**src/rtl/processinho_sequencer.sv**
```systemverilog
// Operator-entry sequencer for the processinho datapath: walks regA/regB/opcode entry,
// waits for the ULA result and converts it to packed BCD with a serial shift-add-3 engine.
module processinho_sequencer #(
  parameter int unsigned DATA_W  = 4,
  parameter int unsigned OP_W    = 4,
  parameter int unsigned RES_W   = 8,
  parameter int unsigned ULA_LAT = 1
) (
  input  logic              clock,
  input  logic              reset,
  input  logic              btn_enter,
  input  logic              btn_clear,
  input  logic [DATA_W-1:0] switches,
  input  logic [RES_W-1:0]  ula_result,
  output logic [DATA_W-1:0] operando,
  output logic              setRegA,
  output logic              setRegB,
  output logic [OP_W-1:0]   ula_operation,
  output logic              latch_ula,
  output logic [11:0]       bcd,
  output logic              bcd_valid,
  output logic              busy,
  output logic [2:0]        state_dbg
);

  localparam int unsigned BCD_W  = 12;
  localparam int unsigned DIGITS = BCD_W / 4;
  localparam int unsigned CNT_W  = $clog2(ULA_LAT + 1);
  localparam int unsigned ITER_W = $clog2(RES_W + 1);

  typedef enum logic [2:0] {
    S_A    = 3'd0,
    S_B    = 3'd1,
    S_OP   = 3'd2,
    S_EXEC = 3'd3,
    S_CONV = 3'd4,
    S_SHOW = 3'd5
  } state_t;

  state_t              state;
  logic                enter_q;
  logic                enter_ev;
  logic [CNT_W-1:0]    cnt;
  logic [ITER_W-1:0]   iter;
  logic [RES_W-1:0]    shreg;
  logic [BCD_W-1:0]    bcd_work;
  logic [BCD_W-1:0]    bcd_adj_c;
  logic [BCD_W+RES_W-1:0] shift_c;

  // Rising edge of the enter button; enter_q is preset on reset so a held button is ignored.
  assign enter_ev  = btn_enter & ~enter_q;
  assign state_dbg = state;

  // One double-dabble step: correct digits >= 5, then shift the result bit in.
  always_comb begin
    bcd_adj_c = bcd_work;
    for (int d = 0; d < int'(DIGITS); d++) begin
      if (bcd_work[4*d +: 4] >= 4'd5) begin
        bcd_adj_c[4*d +: 4] = bcd_work[4*d +: 4] + 4'd3;
      end
    end
    shift_c = {bcd_adj_c, shreg} << 1;
  end

  always_ff @(posedge clock) begin
    if (!reset) begin
      state         <= S_A;
      enter_q       <= 1'b1;
      operando      <= '0;
      ula_operation <= '0;
      bcd           <= '0;
      setRegA       <= 1'b0;
      setRegB       <= 1'b0;
      latch_ula     <= 1'b0;
      bcd_valid     <= 1'b0;
      busy          <= 1'b0;
      cnt           <= '0;
      iter          <= '0;
      shreg         <= '0;
      bcd_work      <= '0;
    end else begin
      enter_q   <= btn_enter;
      setRegA   <= 1'b0;
      setRegB   <= 1'b0;
      latch_ula <= 1'b0;

      if (btn_clear) begin
        // Abort: operand and opcode registers keep their last values.
        state     <= S_A;
        bcd       <= '0;
        bcd_valid <= 1'b0;
        busy      <= 1'b0;
      end else begin
        case (state)
          S_A: begin
            if (enter_ev) begin
              operando <= switches;
              setRegA  <= 1'b1;
              state    <= S_B;
            end
          end
          S_B: begin
            if (enter_ev) begin
              operando <= switches;
              setRegB  <= 1'b1;
              state    <= S_OP;
            end
          end
          S_OP: begin
            if (enter_ev) begin
              ula_operation <= switches[OP_W-1:0];
              latch_ula     <= 1'b1;
              cnt           <= CNT_W'(ULA_LAT);
              busy          <= 1'b1;
              state         <= S_EXEC;
            end
          end
          S_EXEC: begin
            if (cnt == CNT_W'(1)) begin
              shreg    <= ula_result;
              bcd_work <= '0;
              iter     <= ITER_W'(RES_W);
              state    <= S_CONV;
            end else begin
              cnt <= cnt - CNT_W'(1);
            end
          end
          S_CONV: begin
            {bcd_work, shreg} <= shift_c;
            iter              <= iter - ITER_W'(1);
            if (iter == ITER_W'(1)) begin
              bcd       <= shift_c[RES_W +: BCD_W];
              bcd_valid <= 1'b1;
              busy      <= 1'b0;
              state     <= S_SHOW;
            end
          end
          S_SHOW: begin
            if (enter_ev) begin
              bcd_valid <= 1'b0;
              state     <= S_A;
            end
          end
          default: begin
            state     <= S_A;
            bcd_valid <= 1'b0;
            busy      <= 1'b0;
          end
        endcase
      end
    end
  end

endmodule

```
**config.mk**
```make
export PLATFORM = ihp-sg13g2
export DESIGN_NAME = processinho_sequencer
export DESIGN_NICKNAME = d
export VERILOG_FILES = /design/src/rtl/processinho_sequencer.sv
export SDC_FILE = /design/constraint.sdc
export NUM_CORES = 1
export LEC_CHECK = 0
export BUFFER_PORTS_ARGS = -buffer_cell sg13g2_buf_2
export CAP_MARGIN = 10
export CORE_AREA = 24 24 121 124
export CTS_BUF_LIST = sg13g2_buf_4 sg13g2_buf_8
export CTS_CLUSTER_SIZE = 6
export DETAILED_ROUTE_END_ITERATION = 10
export DIE_AREA = 0 0 145 148
export PLACE_DENSITY = 0.81
export SYNTH_ARGS = -nofsm -noshare
export SYNTH_HDL_FRONTEND = slang
export SYNTH_SLANG_ARGS = --single-unit
export TNS_END_PERCENT = 10
```
**constraint.sdc**
```tcl
create_clock -name clock -period 2.5 [get_ports clock]
set_input_delay 0.5 -clock clock [delete_from_list [all_inputs] [get_ports clock]]
set_output_delay 0.5 -clock clock [all_outputs]
set_load 0.005 [all_outputs]
```
* Word-level counts from Yosys, hierarchy flattened *
Index checks and enable logic that the tools add are counted.

storage, ports and cells
  bits in latches = 0
  memories = 0
  output and inout bits = 28
  flip-flop bits (word level) = 54
  logic and storage cells = 86
  memory bits (read-only) = 0
  memory bits (writable) = 0

operators by class
  reduce and logical (&&, ||, !) cells = 18
  equal/unequal tests = 12
  muxes and demuxes = 25
  add/sub/neg operators = 5
  divide/modulo/power cells = 0
  multiply operators = 0
  shift operators = 0
  $lt $le $gt $ge = 3
  bitwise gates (word level) = 9

operator list
  kind                                                 number
  case mux 12 bit (2 select lines)                     1
  two-way mux 3 bit                                    7
  case mux 3 bit (6 select lines)                      1
  AND reduction 3 bit                                  6
  case mux 8 bit (2 select lines)                      1
  >= comparator 4 x 3 -> 1 bit, second input constant  3
  two-way mux 12 bit                                   1
  two-way mux 4 bit                                    3
  != test 2 bit, second input constant                 6
  OR reduction 3 bit                                   3
  adder 4 x 2 -> 4 bit, second input constant          2
  two-way mux 8 bit                                    1
  NOT 1 bit                                            8
  case mux 4 bit (2 select lines)                      1
  OR reduction 4 bit                                   2
  equality test 3 x 2 -> 1 bit, second input constant  2
  equality test 3 bit, second input constant           2
  two-way mux 1 bit                                    6
  case mux 1 bit (3 select lines)                      2
  AND reduction 6 bit                                  1
  equality test 4 x 1 -> 1 bit, second input constant  1
  nonzero test 2 bit                                   2
  OR reduction 2 bit                                   2
  subtractor 4 x 1 -> 4 bit, second input constant     1
  other kinds (7)                                      7

* Longest topological paths before layout *
Gate-level depths: netlist (run 1).

  depth after elaboration = 4
  depth in mapped cells = 7

* Least setup slack after synthesis (run 1) *
No wires, ideal clock.

  path kind = in2reg
  from = input port btn_enter
  to = register state[0] (netlist: state_dbg[0])
  stages on the path = 4
  path buffers = 0
  arrival time = 1038 ps
  setup slack = 1340 ps
  required time = 2378 ps
  setup time = 122 ps
  path through = nor2b_1 > o21ai_1 > a221oi_1 > mux2_1

between the ends
  word-level cells in the longest chain between the ends = 3

ends and longest elaborated chain
  element                                   line  text
  start, declared                           11    input logic btn_enter,
  bitwise AND 1 bit (*)                     51    assign enter_ev = btn_enter & ~enter_q;
  != test 2 bit (no source line)            -
  AND reduction 6 bit (no source line) (*)  -
  end signal, assigned                      67    state <= S_A;
  end signal, assigned                      89    state <= S_A;
  end signal, assigned                      99    state <= S_B;
  end, declared                             40    state_t state;

Every way passes the cells marked *; elsewhere a longest branch is shown, timed or not.
A chain may end at the register's enable or synchronous reset.

* Final worst setup path (run 1) *
  from = register state[0] (netlist: state_dbg[0])
  to = register shreg[6]

between the ends
  word-level cells in the longest chain between the ends = 3

ends and longest elaborated chain
  element                                                               line  text
  equality test 3 x 2 -> 1 bit or equality test 3 bit (tied branches)   94    case (state)
  != test 2 bit (no source line) or nonzero test 2 bit (tied branches)  -
  AND reduction 3 bit (no source line)                                  -
  end signal, assigned                                                  120   shreg <= ula_result;
  end signal, assigned                                                  129   {bcd_work, shreg} <= shift_c;
  end, declared                                                         45    logic [RES_W-1:0] shreg;

Several ways; a longest one is shown, not always the timed one.

==> flow_metrics.env, run 1 <==
export IMPL_startpoint_type="flop"
export IMPL_timing_fmax_mhz=682.0
export IMPL_status="complete, no violations"
export IMPL_seq_area_sq_um=2645
export IMPL_ant_nets=0
export IMPL_cpPeakStageDelay_ns=0.27
export IMPL_routabilityCongestion=0.4757
export IMPL_period_share=0.5865
export IMPL_clkSinkCount=54
export IMPL_rsz0062_at_grt="no"
export IMPL_power_density_nw_per_um2=255.5
export IMPL_core_rowCount=25
export IMPL_dpl_cell_area_sq_um=5819
export IMPL_die_y_microns=148
export IMPL_antennaDiodeCount=0
export IMPL_coreArea_sq_um=9163
export IMPL_cts_max_level=3
export IMPL_ctsLongestPathBuffers=2
export IMPL_synth_top_area_frac=0.5178
export IMPL_place_ws_ns=0.9748
export IMPL_initialDrtViolationCount=198
export IMPL_synth_most_common_cell="dfrbpq_1"
export IMPL_hold_violations=0
export IMPL_dieWidth_microns=145
export IMPL_nNetsFinal=439
export IMPL_drc=0
export IMPL_cts_made_buffers=9
export IMPL_cts_tree="built"
export IMPL_postCtsSetupBuffers=0
export IMPL_synth_cell_types=36
export IMPL_critPathRequiredTime_ns=2.60
export IMPL_ys_flop_type="dfrbpq_1"
export IMPL_gr_usage_all_layers=0.05868
export IMPL_finalInstanceArea_sq_um=5960
export IMPL_syn_area_sq_um=5109
export IMPL_critPathMostFrequentCell="buf_1"
export IMPL_drive_gt1_frac=0.1442
export IMPL_ir_drop_mv=1.863
export IMPL_cp_top_family="buffers and inverters"
export IMPL_muxShareOfSynthArea=0.02841
export IMPL_clk_latency_ns=0.23
export IMPL_p_leak_nw=224.1
export IMPL_hp_class="flop to flop"
export IMPL_avgRoutedWirePerCell_microns=21.42
export IMPL_crit_path_end_kind="flop"
export IMPL_wl_mm=9.059
export IMPL_worstPathArrival_ns=1.57
export IMPL_rrSetupSlack_ns=1.03
export IMPL_critPathSlowestCell="dfrbpq_1"
export IMPL_num_tap_cells=0
export IMPL_grt_max_degree=9
export IMPL_worst_path_buf_inv=4
export IMPL_synth_comb_area_leader="simple AND/OR/NAND/NOR gates"
export IMPL_setup_ws_ns=1.034
export IMPL_grt_pass1_wl_mm=14.52
export IMPL_fin_skew_ns=0.002843
export IMPL_synthSimpleGateAreaFrac=0.2113
export IMPL_synth_compound_area_frac=0.1707
export IMPL_grt_pass1_vias=2381
export IMPL_ios=44
export IMPL_report_final_slew_viol_count=0
export IMPL_synthCells=312
export IMPL_path_class="flop to flop"
export IMPL_fin_util=0.6505
export IMPL_drt_vias_per_instance=5.664
export IMPL_dp_hpwl_mm=7.196
export IMPL_yosys_top_cells_count="54 x dfrbpq_1, 41 x a21oi_1, 36 x o21ai_1"
export IMPL_cap_violations=0
export IMPL_synth_top_cell_by_area="dfrbpq_1"
export IMPL_synth_xor_area_frac=0.005682
export IMPL_relSlewSlack=0.8402
export IMPL_grt_antenna_before_repair=0
export IMPL_clkTransAtPathRegs_ns=0.05
export IMPL_finalSetupViolCount=0
export IMPL_synth_seq_area_share=0.5178
export IMPL_cp_max_fo=8
export IMPL_dieArea_sq_um=21460
export IMPL_grt_overflow=0
export IMPL_fill_cells=470
export IMPL_worst_slew_pin_slew_ns=0.4007
export IMPL_ys_top_cells_by_area="dfrbpq_1 52%, a21oi_1 7.3%, o21ai_1 6.4%"
export IMPL_synth_avg_cell_area_sq_um=16.38
export IMPL_fanout_violations=0
export IMPL_cts_hold_fix_buffers=0
export IMPL_tns_ns=0
export IMPL_cts_resized=0
export IMPL_firstDrtPassIters=4
export IMPL_initial_core_util=0.5576
export IMPL_ys_warn_count=1
export IMPL_root_buffer="buf_4"
export IMPL_multi_input_area_sq_um=2126
export IMPL_area_growth_synth_to_final_pct=16.65
export IMPL_critical_path_cell_chain="inv_1 -> a22oi_1 -> buf_1 -> buf_1 -> buf_1 -> o21ai_1 -> a21oi_1"
export IMPL_yosys_register_bits=54
export IMPL_timing_final_crit_period_ns=1.466
export IMPL_via_count=2396
export IMPL_port_buffers=43
-- placed cells by master (no fill, tap or decap), types with 7 or more instances in the layout --
cell type   n
a21oi_1    41
nand2b_1    7
dfrbpq_1   54
o21ai_1    36
buf_2      43
inv_1      16
tiehi      54
nor2_1     24
and2_1     13
nor3_1     20
nand2_1    23
buf_1      25
buf_4       9
a22oi_1    10
mux2_1      8
-- metal layers --
| layer | GRT usage | routed length [microns] | up-vias |
|---|---|---|---|
| Metal1 | - | - | 1292 |
| Metal2 | 0.1553 | 4908 | 1062 |
| Metal5 | 0 | 0 | - |
| Metal3 | 0.08809 | 3905 | 42 |
| Metal4 | 0 | 246 | 0 |
-- cell type report --
cell class,instances,area share
repair buffers,68,0.09589
clock inverters,2,0.001826
tie cells,54,0.06575
multi-input cells,221,0.3568
inverters,15,0.01400
flip-flops and latches,54,0.4438
clock buffers,9,0.02192
-- registers in the layout, summed over array words and instances, names as in the netlist --
register,flops
setRegB,1
ula_operation,4
bcd_valid,1
bcd,12
cnt,1
setRegA,1
bcd_work,12
operando,4
enter_q,1
latch_ula,1
state_dbg,3
busy,1
iter,4
shreg,8
-- worst reg2reg max path, delay by kind of cell, from the launching register on --
kind	cells	stage delay, ns
compound gates	3	0.36
buf+inv	4	0.72
flops	1	0.27
-- metrics by stage --
stage / power [mW] / hold WS [ns] / instances
3_3_place_gp: 1.230 / 0.2893 / 412
6_report: 1.523 / 0.3007 / 423
3_5_place_dp: 1.232 / 0.2852 / 412
4_1_cts: 1.533 / 0.3060 / 423
2_1_floorplan: 1.214 / 0.2771 / 365
5_1_grt: 1.568 / 0.3284 / 423
-- worst paths after layout --
| kind | startpoint | end | cells after the start |
|---|---|---|---|
| worst max-delay path | state_dbg[0] | shreg[6] | 7 |
| worst min-delay path | bcd[1] | bcd[1] | 2 |
| worst max register to register | state_dbg[0] | shreg[6] | 7 |
| worst min register to register | bcd[1] | bcd[1] | 2 |
-- kinds of logic after synthesis --
kind of cell / count (synthesis)
flops: 54
other cells: 1
buf+inv: 36
xor+xnor: 2
compound gates: 92
mux: 8
simple gates: 119
-- power breakdown --
group	internal, mW	switching (mW)	total, mW
Combinational	0.0165	0.0325	0.0490
Clock	0.135	0.171	0.306
Sequential	1.17	0.00144	1.17
Power figures use the tool's default switching activity.
==> run 2: changes to the inputs <==
Settings changed: CORE_AREA 24 24 121 124 to 24 24 124 127, DIE_AREA 0 0 145 148 to 0 0 148 151, PLACE_DENSITY 0.81 to 0.8.
Clock period 2.5 ns to 1.2 ns, I/O delays scaled along.
==> run 2 against run 1 <==
Against the previous run: sequential power rose by 110%; cell area rose by 3.4%; routed wire length rose by 4.6%; largest cell class unchanged; global-route usage rose by 0.066 points; clock power rose by 110%; critical path depth fell by 2; cell count rose by 3.5%; critical endpoint is now operando[1]; via count rose by 1.3%; worst setup slack got worse by 0.97 ns; highest routed layer unchanged; worst hold slack got worse by 0.12 ns; combinational power rose by 120%; maximum frequency rose by 30%.
==> flow_metrics.env, run 2 (synthesis gave the netlist of run 1 again) <==
export IMPL_critPathSlowestCell="dfrbpq_1"
export IMPL_gr_usage_all_layers=0.05934
export IMPL_clk_latency_ns=0.23
export IMPL_root_buffer="buf_4"
export IMPL_cpPeakStageDelay_ns=0.24
export IMPL_cp_startpoint="state_dbg[2]"
export IMPL_clkTransAtPathRegs_ns=0.05
export IMPL_fill_cells=511
export IMPL_p_leak_nw=257.2
export IMPL_reg2reg_from="state_dbg[2]"
export IMPL_avgRoutedWirePerCell_microns=21.63
export IMPL_crit_path_end_kind="flop"
export IMPL_cap_violations=0
export IMPL_busiest_layer="Metal2"
export IMPL_coreArea_sq_um=9812
export IMPL_grt_antenna_before_repair=0
export IMPL_initial_core_util=0.5207
export IMPL_period_share=0.9431
export IMPL_hold_ws_ns=0.1844
export IMPL_ant_nets=0
export IMPL_wl_mm=9.473
export IMPL_fanout_violations=0
export IMPL_drive_gt1_frac=0.1781
export IMPL_use_metal4=0.0008448
export IMPL_cts_hold_fix_buffers=0
export IMPL_status="complete, no violations"
export IMPL_multi_input_area_sq_um=2126
export IMPL_clkSinkCount=54
export IMPL_ir_drop_mv=5.421
export IMPL_final_cell_mix="54 x tiehi, 52 x dfrbpq_1, 52 x buf_2"
export IMPL_dieWidth_microns=148
export IMPL_num_tap_cells=0
export IMPL_reg_top3="bcd x12, bcd_work x12, shreg x8"
export IMPL_firstDrtPassIters=4
export IMPL_core_rowCount=26
export IMPL_startpoint_type="flop"
export IMPL_grt_pass1_vias=2515
export IMPL_port_buffers=43
export IMPL_power_density_nw_per_um2=516.9
export IMPL_timing_fmax_mhz=883.7
export IMPL_cp_max_fo=7
export IMPL_seq_area_sq_um=2649
export IMPL_metal2_usage=0.1592
export IMPL_critPathRequiredTime_ns=1.31
export IMPL_timing_final_crit_period_ns=1.132
export IMPL_cp_top_family="simple AND/OR/NAND/NOR gates"
export IMPL_initialDrtViolationCount=159
export IMPL_worst_slew_pin_slew_ns=0.1970
export IMPL_min_delay_start="switches[3]"
export IMPL_use_metal3=0.08677
export IMPL_antennaDiodeCount=0
export IMPL_ios=44
export IMPL_tns_ns=0
export IMPL_worst_path_buf_inv=1
export IMPL_finalSetupViolCount=0
export IMPL_worstPathArrival_ns=1.25
export IMPL_die_y_microns=151
export IMPL_grt_overflow=0
export IMPL_drt_vias_per_instance=5.541
export IMPL_grt_max_degree=9
export IMPL_cts_made_buffers=9
export IMPL_area_growth_synth_to_final_pct=20.63
export IMPL_report_final_slew_viol_count=0
export IMPL_via_count=2427
export IMPL_cts_max_level=3
export IMPL_relSlewSlack=0.9214
export IMPL_path_class="flop to flop"
export IMPL_cts_tree="built"
export IMPL_grt_pass1_wl_mm=15.18
export IMPL_ctsLongestPathBuffers=2
export IMPL_routabilityCongestion=0.4883
export IMPL_layout_commonest_cell="tiehi"
export IMPL_hp_class="input pin to flop"
export IMPL_nNetsFinal=454
export IMPL_rsz0062_at_grt="no"
export IMPL_drc=0
export IMPL_hold_violations=0
export IMPL_dp_hpwl_mm=7.564
export IMPL_dieArea_sq_um=22350
export IMPL_fin_skew_ns=0.005235
export IMPL_critical_path_cell_chain="buf_1 -> or2_2 -> or3_1 -> mux2_1 -> and2_1"
## run 2: changes by cell type in the layout (fill, tap and decap cells not counted)
| cell | before | now |
|---|---|---|
| buf_2 | 43 | 52 |
| buf_8 | 0 | 4 |
| dfrbpq_1 | 54 | 52 |
| dfrbpq_2 | 0 | 2 |
| buf_1 | 25 | 26 |
| buf_4 | 9 | 10 |
| inv_1 | 16 | 15 |
| inv_2 | 1 | 2 |
## run 2: metal layers
layer	vias to the layer above	share of wire	routed length, microns
Metal1	1324	-	-
Metal5	-	0	0
Metal3	45	0.42	3932
Metal2	1058	0.56	5284
Metal4	0	0.027	257
## run 2: cell type report
type / count / share of cell area
Timing Repair Buffer: 83 / 0.1248
Multi-Input combinational cell: 221 / 0.3450
Sequential cell: 54 / 0.4298
Tie cell: 54 / 0.06359
Inverter: 15 / 0.01384
Clock inverter: 2 / 0.001766
Clock buffer: 9 / 0.02120
## run 2: worst paths after layout
check | to | slack (ns) | depth (start not counted)
worst max-delay path | operando[1] | 0.07 | 5
worst min-delay path | ula_operation[3] | 0.18 | 3
worst max register to register | operando[1] | 0.07 | 5
worst min register to register | bcd[0] | 0.30 | 2
## run 2: power breakdown
part / switching [mW] / internal (mW) / total (mW)
clock: 0.362 / 0.281 / 0.643
combinational: 0.0714 / 0.0385 / 0.110
sequential: 0.00309 / 2.43 / 2.43
total: 0.436 / 2.75 / 3.19
## run 2: what timing repair did
item                       4_1_cts  5_1_grt
hold endpoints to repair         0        0
setup endpoints to repair        0       15
gates resized for setup          0        4
setup buffers                    0        1
## run 2: worst reg2reg max path: stages (launching register included)
cell and delay, ns:
dfrbpq_1 0.24, buf_1 0.14, or2_2 0.17, or3_1 0.22, mux2_1 0.16, and2_1 0.09
## run 2: through the flow
step	setup WS (ns)	total power, mW	util	cell area, sq um	std cells
floorplan	0.2450	2.529	-	5494	365
global placement	0.08205	2.571	0.6106	5991	426
detailed placement	0.04213	2.573	0.6106	5991	426
CTS	0.04631	3.213	0.6250	6133	437
global route	0.01167	3.292	0.6281	6164	438
finish	0.06833	3.186	0.6281	6164	438
